[src/rtl/cart_mbc1.sv]
// MBC1 cartridge mapper: bank registers, address translation and a single-outstanding
// backing-store handshake. Define CART_RAM_EN to build in external cartridge RAM.
module cart_mbc1 (
  input  logic        clk,
  input  logic        rst,
  input  logic [15:0] a,
  input  logic [7:0]  din,
  output logic [7:0]  dout,
  input  logic        wr,
  input  logic        rd,
  output logic [21:0] mem_addr,
  output logic [7:0]  mem_wdata,
  output logic        mem_we,
  output logic        mem_req,
  input  logic        mem_ack,
  input  logic [7:0]  mem_rdata,
  output logic        busy
);

  localparam int unsigned AW   = 22;
  localparam int unsigned DW   = 8;
  localparam int unsigned BW   = 5;
  localparam int unsigned UW   = 2;

  typedef enum logic [1:0] {S_IDLE, S_REQ, S_DONE} state_t;

  state_t          state_q, state_d;
  logic            rd_prev_q, wr_prev_q;
  logic [DW-1:0]   dout_q, dout_d;
  logic [AW-1:0]   mem_addr_q, mem_addr_d;
  logic [DW-1:0]   mem_wdata_q, mem_wdata_d;
  logic            mem_we_q, mem_we_d;
  logic            mem_req_q, mem_req_d;
  logic            busy_q, busy_d;
  logic [BW-1:0]   rom_bank_q, rom_bank_d;
  logic [UW-1:0]   upper_q, upper_d;
  logic            mode_q, mode_d;
`ifdef CART_RAM_EN
  logic            ram_en_q, ram_en_d;
`endif
  logic            rd_rise, wr_rise;

  // Next-state, register-file and address-translation logic
  always_comb begin
    state_d     = state_q;
    dout_d      = dout_q;
    mem_addr_d  = mem_addr_q;
    mem_wdata_d = mem_wdata_q;
    mem_we_d    = mem_we_q;
    mem_req_d   = mem_req_q;
    rom_bank_d  = rom_bank_q;
    upper_d     = upper_q;
    mode_d      = mode_q;
`ifdef CART_RAM_EN
    ram_en_d    = ram_en_q;
`endif
    rd_rise     = rd & ~rd_prev_q;
    wr_rise     = wr & ~wr_prev_q;

    unique case (state_q)
      S_IDLE: begin
        // A simultaneous read edge is dropped when a write edge is present
        if (wr_rise) begin
          case (a[15:13])
`ifdef CART_RAM_EN
            3'b000: ram_en_d = (din[3:0] == 4'hA);
`endif
            3'b001: rom_bank_d = (din[4:0] == 5'd0) ? 5'd1 : din[4:0];
            3'b010: upper_d    = din[1:0];
            3'b011: mode_d     = din[0];
`ifdef CART_RAM_EN
            3'b101: begin
              if (ram_en_q) begin
                state_d     = S_REQ;
                mem_req_d   = 1'b1;
                mem_we_d    = 1'b1;
                mem_wdata_d = din;
                mem_addr_d  = {1'b1, 6'b0, (mode_q ? upper_q : 2'b00), a[12:0]};
              end
            end
`endif
            default: ;
          endcase
        end else if (rd_rise) begin
          case (a[15:13])
            3'b000, 3'b001: begin
              state_d     = S_REQ;
              mem_req_d   = 1'b1;
              mem_we_d    = 1'b0;
              mem_wdata_d = din;
              mem_addr_d  = {1'b0, (mode_q ? {upper_q, 5'b0} : 7'd0), a[13:0]};
            end
            3'b010, 3'b011: begin
              state_d     = S_REQ;
              mem_req_d   = 1'b1;
              mem_we_d    = 1'b0;
              mem_wdata_d = din;
              mem_addr_d  = {1'b0, upper_q, rom_bank_q, a[13:0]};
            end
            3'b101: begin
`ifdef CART_RAM_EN
              if (ram_en_q) begin
                state_d     = S_REQ;
                mem_req_d   = 1'b1;
                mem_we_d    = 1'b0;
                mem_wdata_d = din;
                mem_addr_d  = {1'b1, 6'b0, (mode_q ? upper_q : 2'b00), a[12:0]};
              end else begin
                dout_d = 8'hFF;
              end
`else
              dout_d = 8'hFF;
`endif
            end
            default: ;
          endcase
        end
      end
      S_REQ: begin
        if (mem_ack) begin
          state_d   = S_DONE;
          mem_req_d = 1'b0;
          if (!mem_we_q) begin
            dout_d = mem_rdata;
          end
        end
      end
      S_DONE:  state_d = S_IDLE;
      default: state_d = S_IDLE;
    endcase

    busy_d = (state_d != S_IDLE);
  end

  always_ff @(posedge clk) begin
    if (rst) begin
      state_q     <= S_IDLE;
      rd_prev_q   <= 1'b0;
      wr_prev_q   <= 1'b0;
      dout_q      <= 8'hFF;
      mem_addr_q  <= '0;
      mem_wdata_q <= '0;
      mem_we_q    <= 1'b0;
      mem_req_q   <= 1'b0;
      busy_q      <= 1'b0;
      rom_bank_q  <= 5'd1;
      upper_q     <= '0;
      mode_q      <= 1'b0;
`ifdef CART_RAM_EN
      ram_en_q    <= 1'b0;
`endif
    end else begin
      state_q     <= state_d;
      rd_prev_q   <= rd;
      wr_prev_q   <= wr;
      dout_q      <= dout_d;
      mem_addr_q  <= mem_addr_d;
      mem_wdata_q <= mem_wdata_d;
      mem_we_q    <= mem_we_d;
      mem_req_q   <= mem_req_d;
      busy_q      <= busy_d;
      rom_bank_q  <= rom_bank_d;
      upper_q     <= upper_d;
      mode_q      <= mode_d;
`ifdef CART_RAM_EN
      ram_en_q    <= ram_en_d;
`endif
    end
  end

  assign dout      = dout_q;
  assign mem_addr  = mem_addr_q;
  assign mem_wdata = mem_wdata_q;
  assign mem_we    = mem_we_q;
  assign mem_req   = mem_req_q;
  assign busy      = busy_q;

endmodule

[config.mk]
export PLATFORM = asap7
export DESIGN_NAME = cart_mbc1
export DESIGN_NICKNAME = d
export VERILOG_FILES = /design/src/rtl/cart_mbc1.sv
export SDC_FILE = /design/constraint.sdc
export NUM_CORES = 1
export LEC_CHECK = 0
export BUFFER_PORTS_ARGS = -buffer_cell BUFx2_ASAP7_75t_R
export CORE_ASPECT_RATIO = 0.7
export CORE_MARGIN = 1
export CORE_UTILIZATION = 45
export CORNER = WC
export CTS_CLUSTER_SIZE = 10
export DETAILED_ROUTE_END_ITERATION = 16
export GPL_ROUTABILITY_DRIVEN = 0
export GPL_TIMING_DRIVEN = 0
export HOLD_SLACK_MARGIN = 2.0
export PLACE_DENSITY = 0.73
export SYNTH_ARGS = -nofsm -noshare
export SYNTH_HDL_FRONTEND = slang
export SYNTH_SLANG_ARGS = --single-unit
[constraint.sdc]
# times in ps, capacitances in fF
create_clock -name clk -period 410 [get_ports clk]
set_input_delay 82 -clock clk [delete_from_list [all_inputs] [get_ports clk]]
set_output_delay 82 -clock clk [all_outputs]
set_load 2 [all_outputs]
==> results.cfg, run 1 <==
[clock_network]
cts_buffers = 5
clock_path_buffers = 2
postCtsSetupBuffers = 0
cts_resized = 0
clk_latency_ps = 83
cts_tree = done
root_buffer = BUFx4
htreeDepth = 2
clkTransAtPathRegs_ps = 42
hold_buffers = 0
clock_sinks = 51

[hold_path]
holdPathStages = 2
hp-start = rd
holdPathEnd = rd_prev_q$_SDFF_PP0_
hold_path_class = in -> reg

[timing]
fin_crit_sh_pct = 93.8
finalMaxSlewViolations = 0
fin_ws_ps = 25.5
totalNegativeSetupSlack_ps = 0
skew_ps = 5.24
rsz0062_at_grt = no
slew_headroom_pct = 67.9
layout_min_cycle_time_ps = 385
setup_viol = 0
fmax_mhz = 2600
hold_viol_final = 0
tightest_slew_ps = 103

[global_routing]
grt_pass1_wl_mm = 1.06
grtUsageTotal_pct = 6.63
grt_max_degree = 16
grt_pass1_vias = 2487
overflow = 0

[synth]
syn_area_per_cell_sq_um = 0.133
yosysUniqueCellTypes = 20
yosys.area.top_type = DFFHQNx1
ys_warn_count = 1
synthCells = 285
ys_seq_area_share_pct = 39.3
netlist_area_sq_um = 37.8
synth-seq-cells = 51
synthTopCellsByArea = DFFHQNx1 (39%), NAND2x1 (12%), OA211x2 (9.2%)
synth_top_area_share_pct = 39.3

[die]
coreArea_sq_um = 82.5
dieArea_sq_um = 125
die_h_um = 9.67
std_cell_rows = 28
die_x_um = 13.0
start_util_pct = 45.9
io_pins = 78

[route]
via_per_inst = 5.96
dr_total_vias = 2533
route.detailed.drc = 0
wl_um = 663
initialDrtViolationCount = 28
postRouteAntennaNets = 0
wl_m2_um = 294
wl_m4_um = 58
wl_m3_um = 266
dr.pass1.iters = 3
wire_per_inst_um = 1.56

[setup_path]
cp_max_fo = 10
regToRegStartpoint = state_q[1]$_SDFF_PP0_
required_ps = 474
reg2reg_to = dout[0]$_SDFFE_PP1P_
crit_path_start_kind = flop
reg2reg_slack_ps = 25
critPathKind = reg -> reg
end_kind = flop
rr_worst_depth = 5
cp.arrival_ps = 449

[final_layout]
area_delta_synth_final_pct = 20.8
layout.cells.most_common = BUFx2
mostFrequentLayoutCells = BUFx2 (95), DFFHQNx1 (51), NAND2x1 (50)
nFillCells = 468
drive_gt1_share_pct = 49.9
nNetsFinal = 405
antennaDiodeCount = 0

[placed_design]
pre_cts_ws_ps = 19.1
io_buffers = 75
dp.final_hpwl_um = 502

[run]
max-cap-violations = 0

[power]
fin_total_pwr_mw = 0.223
p_per_area_nw_per_um2 = 4880
p_leak_nw = 687
peakVddDrop_v = 0.00220

[status]
status = finished clean
[cells by family (layout without fill, tap and decap cells)]
group | after synthesis | after routing | synth area share, %
compound gates | 59 | 59 | 20.2
other cells | 1 | 2 | 0.116
simple gates | 79 | 79 | 19.1
flops | 51 | 51 | 39.3
buf+inv | 95 | 178 | 21.3
[stage by stage]
stage / area (sq um) / hold slack, ps / cells / util (%)
after floorplan: 37.9 / 93.0 / 286 / -
after global placement: 45.0 / 99.3 / 417 / 54.5
after detailed placement: 45.0 / 99.5 / 417 / 54.5
after CTS: 45.7 / 25.5 / 425 / 55.4
after global routing: 45.7 / 23.7 / 425 / 55.4
final: 45.7 / 27.1 / 425 / 55.4
[where the power goes]
| part | internal, mW | switching (mW) | total, mW |
|---|---|---|---|
| registers | 0.121 | 0.00266 | 0.124 |
| logic | 0.0233 | 0.0182 | 0.0421 |
| clock network | 0.0208 | 0.0366 | 0.0574 |
| total | 0.165 | 0.0575 | 0.223 |
[cells in the mapped netlist, drive strengths merged]
cell / count
AND2: 3
AOI21: 10
NOR2: 2
DFFHQN: 51
OA21: 10
OR4: 11
AO211: 8
TIELO: 1
OA211: 30
AO21: 1
INV: 46
OR3: 9
NAND2: 50
OR5: 3
BUF: 49
OR2: 1
[sequential cells by signal, indices dropped and copies added (netlist names), 2 cells and up]
name and flops:
upper_q 2, state_q 2, rom_bank_q 5, mem_wdata 8, dout 8, mem_addr 21
[cell type report]
| class | instances | area, sq um | share of cell area, % |
|---|---|---|---|
| multi-input cells | 138 | 14.9 | 32.5 |
| well taps | 56 | 1.63 | 3.57 |
| tie cells | 2 | 0.0875 | 0.191 |
| inverters | 46 | 2.01 | 4.40 |
| clock buffers | 6 | 0.583 | 1.28 |
| plain buffers | 49 | 6.05 | 13.2 |
| flip-flops and latches | 51 | 14.9 | 32.5 |
| repair buffers | 75 | 5.47 | 12.0 |
| clock inverters | 2 | 0.146 | 0.319 |
[how the worst max path moves through the flow]
stage                     startpoint                         to  slack [ps]  cells past startpoint
2_1_floorplan   wr_prev_q$_SDFF_PP0_   mem_addr[1]$_SDFFE_PP0P_          54                      7
3_3_place_gp                      wr  mem_addr[10]$_SDFFE_PP0P_          18                      8
3_5_place_dp                      wr   mem_addr[9]$_SDFFE_PP0P_          19                      8
4_1_cts        state_q[1]$_SDFF_PP0_       dout[0]$_SDFFE_PP1P_          31                      5
5_1_grt        state_q[1]$_SDFF_PP0_       dout[5]$_SDFFE_PP1P_          18                      5
6_report       state_q[1]$_SDFF_PP0_       dout[0]$_SDFFE_PP1P_          25                      5
[routing by layer]
metal  vias up  part of all wire, %  track usage, %
M1        1059                    -               -
M4          49                  8.7            2.51
M3         133                   40            11.9
M5           0                  6.6            2.73
M7           -                    0               0
M6           0                    0               0
M2        1292                   44            15.4
[critical path, cell delays in order, from the launching register on]
cell      delay, ps
DFFHQNx1         97
INVx1            63
OR3x1            49
BUFx2            64
AO211x2          60
OA21x2           31
Power figures use the tool's default switching activity.
==> run 2, diff against run 1 <==
Settings changed: CORE_ASPECT_RATIO 0.7 to unset, CTS_BUF_LIST set to BUFx8_ASAP7_75t_R.
==> results.cfg, run 2 (same netlist as run 1, synthesis figures left out) <==
[status]
status = finished clean

[route]
wl_um = 663
wl_m3_um = 282
route.detailed.drc = 0
wire_per_inst_um = 1.52
via_per_inst = 5.64
wl_m2_um = 271
wl_m4_um = 63
dr.pass1.iters = 3
postRouteAntennaNets = 0
initialDrtViolationCount = 56
dr_total_vias = 2453
top_layer = M5

[clock_network]
cts_tree = done
cts_resized = 0
htreeDepth = 2
hold_buffers = 0
clkTransAtPathRegs_ps = 27
postCtsSetupBuffers = 0
cts_buffers = 5
clock_sinks = 51
root_buffer = BUFx8
clk_latency_ps = 69
clock_path_buffers = 2

[die]
die_h_um = 11.2
std_cell_rows = 33
die_x_um = 11.2
dieArea_sq_um = 125
io_pins = 78
coreArea_sq_um = 81.3
start_util_pct = 46.5

[power]
p_per_area_nw_per_um2 = 5340
fin_total_pwr_mw = 0.248
p_leak_nw = 699
peakVddDrop_v = 0.00239

[timing]
skew_ps = 3.29
tightest_slew_ps = 98.4
holdWs_ps = 45.6
finalMaxSlewViolations = 0
slew_headroom_pct = 69.2
setup_viol = 0
layout_min_cycle_time_ps = 369
fmax_mhz = 2710
fin_crit_sh_pct = 90.1
totalNegativeSetupSlack_ps = 0
rsz0062_at_grt = no
hold_viol_final = 0

[setup_path]
crit_path_start_kind = flop
cp_common_cell = BUFx6f
required_ps = 463
path_buf_inv = 3
reg2reg_to = mem_wdata[3]$_SDFFE_PP0P_
cp-startpoint = wr_prev_q$_SDFF_PP0_
cp.arrival_ps = 423
crit_chain = AND2x4 > OR4x1 > BUFx6f > BUFx12f > NAND2x1 > OA211x2 > BUFx6f
regToRegStartpoint = wr_prev_q$_SDFF_PP0_
rr_worst_depth = 7
end_kind = flop
crit_family = simple AND/OR/NAND/NOR gates
endpoint = mem_wdata[3]$_SDFFE_PP0P_
critPathKind = reg -> reg
path_depth = 7
cp_max_fo = 10
reg2reg_slack_ps = 41
crit_slowest_cell = DFFHQNx1
slowest_delay_ps = 91

[hold_path]
hold_path_class = in -> reg

[final_layout]
drive_gt1_share_pct = 49.6
largest_register_ff_count = 21
mostFrequentLayoutCells = BUFx2 (94), DFFHQNx1 (51), NAND2x1 (50)
layout.cells.most_common = BUFx2
nNetsFinal = 405
nFillCells = 459
regArea_sq_um = 14.9
multi_input_area_sq_um = 14.9
area_delta_synth_final_pct = 23.0
post-route-util_pct = 57.2
antennaDiodeCount = 0

[global_routing]
overflow = 0
grt_pass1_vias = 2494
grt_pass1_wl_mm = 1.06
grtUsageTotal_pct = 6.55
grt_max_degree = 15

[placed_design]
dp.final_hpwl_um = 500
io_buffers = 75

[run]
max-cap-violations = 0
run 2: cell types whose count changed in the layout (fill, tap and decap cells not counted), sizes merged:
cell,delta
BUF,+1
INV,-1
run 2: how the worst min path moves through the flow:
stage,end,from,cells past startpoint
floorplan,rd_prev_q$_SDFF_PP0_,rd,1
global placement,mem_addr[17]$_SDFFE_PP0P_,rom_bank_q[3]$_SDFFE_PP0P_,2
detailed placement,mem_addr[17]$_SDFFE_PP0P_,rom_bank_q[3]$_SDFFE_PP0P_,2
CTS,rd_prev_q$_SDFF_PP0_,rd,2
global route,rd_prev_q$_SDFF_PP0_,rd,2
finish,rd_prev_q$_SDFF_PP0_,rd,2
run 2: where the power goes:
part / internal (mW) / total, mW / switching (mW)
Clock: 0.0457 / 0.0819 / 0.0362
Combinational: 0.0233 / 0.0420 / 0.0182
Sequential: 0.122 / 0.124 / 0.00266
Total: 0.191 / 0.248 / 0.0570
run 2: per-stage QoR:
step	cell area (sq um)	instances	worst slack, ps
detailed placement	45.3	427	19.2
global placement	45.3	427	22.1
floorplan	37.9	286	53.5
finish	46.5	435	40.7
global route	46.5	435	27.5
CTS	46.5	435	40.4
run 2: layer usage:
layer  GRT usage [%]  vias to the layer above
M1                 -                     1059
M4              3.02                       42
M5              2.87                        0
M7                 0                        -
M3              12.2                      125
M2              14.2                     1227
M6                 0                        0
run 2: worst register-to-register path: cells and delay by family, from the launching register on:
kind	cells	stage delay, ps
flops	1	91
simple gates	3	116
compound gates	1	44
buf+inv	3	103
run 2: cell type report:
class	instances	share of cell area (%)
plain buffers	49	13.0
clock buffers	7	2.63
clock inverters	1	0.0940
inverters	46	4.32
multi-input cells	138	31.9
flip-flops and latches	51	32.0
well taps	66	4.14
tie cells	2	0.188
repair buffers	75	11.7
==> run 3, diff against run 2 <==
Settings changed: ABC_AREA set to 1, CTS_CLUSTER_SIZE 10 to 14, PLACE_DENSITY 0.73 to unset, PLACE_DENSITY_LB_ADDON set to 0.15.
==> results.cfg, run 3 <==
[status]
status = finished clean

[clock_network]
clock_sinks = 51
cts_resized = 0
clk_latency_ps = 69
cts_tree = done
clock_path_buffers = 2
clkTransAtPathRegs_ps = 27
hold_buffers = 0
htreeDepth = 2
postCtsSetupBuffers = 0
root_buffer = BUFx8
cts_buffers = 5

[setup_path]
cp_max_fo = 8
required_ps = 458
reg2reg_to = dout[5]$_SDFFE_PP1P_
rr_worst_depth = 7
regToRegStartpoint = state_q[1]$_SDFF_PP0_
end_kind = flop
critPathKind = reg -> reg
cp.arrival_ps = 438
reg2reg_slack_ps = 20
crit_path_start_kind = flop

[die]
dieArea_sq_um = 116
die_x_um = 10.8
std_cell_rows = 32
io_pins = 78
start_util_pct = 45.9
die_h_um = 10.8
coreArea_sq_um = 75.6

[synth]
synth_top_area_share_pct = 42.8
syn_area_per_cell_sq_um = 0.125
synth-main-ff-cell = DFFHQNx1
yosysMostFrequentCell = INVx1
ys_seq_area_share_pct = 42.8
yosysUniqueCellTypes = 19
synthTopCellsByArea = DFFHQNx1 (43%), AOI21x1 (15%), OAI21x1 (9.1%)
synth-seq-cells = 51
netlist_area_sq_um = 34.7
yosys.area.top_type = DFFHQNx1
synth_common_cells = INVx1 (59), DFFHQNx1 (51), AOI21x1 (45)
synthArstFlopShare_pct = 0
ys_warn_count = 1
synthCells = 277

[global_routing]
grtUsageTotal_pct = 7.20
overflow = 0
grt_pass1_vias = 2408
grt_max_degree = 15
grt_pass1_wl_mm = 1.05

[hold_path]
holdPathStages = 3
hold_path_class = in -> reg
hp-start = din[5]
holdPathEnd = mem_wdata[5]$_SDFFE_PP0P_

[route]
dr_total_vias = 2424
initialDrtViolationCount = 33
wl_um = 639
wire_per_inst_um = 1.51
via_per_inst = 5.74
postRouteAntennaNets = 0
route.detailed.drc = 0
dr.pass1.iters = 3

[timing]
setup_viol = 0
layout_min_cycle_time_ps = 390
skew_ps = 3.55
fin_crit_sh_pct = 95.1
fmax_mhz = 2570
tightest_slew_ps = 147
hold_viol_final = 0
finalMaxSlewViolations = 0
slew_headroom_pct = 54.0
rsz0062_at_grt = no
totalNegativeSetupSlack_ps = 0

[power]
p_per_area_nw_per_um2 = 5700
peakVddDrop_v = 0.00208
fin_total_pwr_mw = 0.245
p_leak_nw = 528

[final_layout]
final_cell_area_sq_um = 43.1
area_delta_synth_final_pct = 24.0
antennaDiodeCount = 0
drive_gt1_share_pct = 30.2
largest_register_ff_count = 21
mostFrequentLayoutCells = BUFx2 (80), INVx1 (59), DFFHQNx1 (51)
layout.cells.most_common = BUFx2
nNetsFinal = 395

[placed_design]
place_area_sq_um = 42.0
io_buffers = 73
dp.final_hpwl_um = 496

[run]
max-cap-violations = 0
[run 3: cell count changes in the layout (fill, tap and decap cells not counted), sizes merged, moves of 11 or more]
cell   previous run  this run
INV              47        63
NAND2            50        27
OR4              11         0
NOR2              2        14
AOI21            10        45
BUF             131        93
OAI21             0        27
AO21              1        16
OA211            30         0
[run 3: worst max path at each step]
stage / from / endpoint / slack (ps) / cells past startpoint
floorplan: state_q[1]$_SDFF_PP0_ / dout[7]$_SDFFE_PP1P_ / 47 / 7
global placement: state_q[1]$_SDFF_PP0_ / dout[7]$_SDFFE_PP1P_ / 15 / 7
detailed placement: state_q[1]$_SDFF_PP0_ / dout[7]$_SDFFE_PP1P_ / 15 / 7
CTS: state_q[1]$_SDFF_PP0_ / dout[5]$_SDFFE_PP1P_ / 16 / 7
global route: state_q[1]$_SDFF_PP0_ / dout[5]$_SDFFE_PP1P_ / 1 / 7
finish: state_q[1]$_SDFF_PP0_ / dout[5]$_SDFFE_PP1P_ / 20 / 7
[run 3: logic make-up after synthesis]
group                  after synthesis  share of synthesized area, %
flip-flops                          51                          42.8
AO/OA/AOI/OAI                       91                          29.1
other                                1                         0.126
AND/OR/NAND/NOR                     58                          16.0
buffers and inverters               76                          12.0
[run 3: critical path, stage by stage, from the launching register on]
cell and delay, ps:
DFFHQNx1 110, INVx3 39, NOR2x1 38, NAND2x2 33, INVx1 19, OAI21x1 69
NAND2x1 30, NAND2x1 26
[run 3: cell type report]
class / count / area, sq um
Sequential cell: 51 / 14.9
Clock inverter: 1 / 0.0583
Timing Repair Buffer: 73 / 5.32
Fill cell: 447 / 32.5
Tap cell: 64 / 1.87
Inverter: 62 / 2.78
Buffer: 14 / 1.39
Clock buffer: 6 / 1.05
Multi-Input combinational cell: 149 / 15.6
Tie cell: 2 / 0.0875
[run 3: through the flow]
stage / setup slack, ps / utilization [%] / std cells / hold WS (ps)
after global placement: 15.4 / 55.5 / 415 / 77.1
after CTS: 15.8 / 57.0 / 422 / 43.9
after detailed placement: 14.8 / 55.5 / 415 / 78.0
final: 20.2 / 57.0 / 422 / 44.3
after floorplan: 47.2 / - / 278 / 75.5
after global routing: 1.01 / 57.0 / 422 / 43.6
[run 3: where the power goes]
part	total [mW]	internal, mW	switching (mW)
sequential	0.127	0.124	0.00306
combinational	0.0431	0.0182	0.0246
clock	0.0749	0.0395	0.0354
[run 3: routing by layer]
metal	vias to the layer above	wire, um	global-route usage [%]
M1	1015	-	-
M2	1236	248	16.1
M3	131	266	12.4
M4	42	80	3.74
M5	0	43	3.44
M6	0	0	0
M7	-	0	0
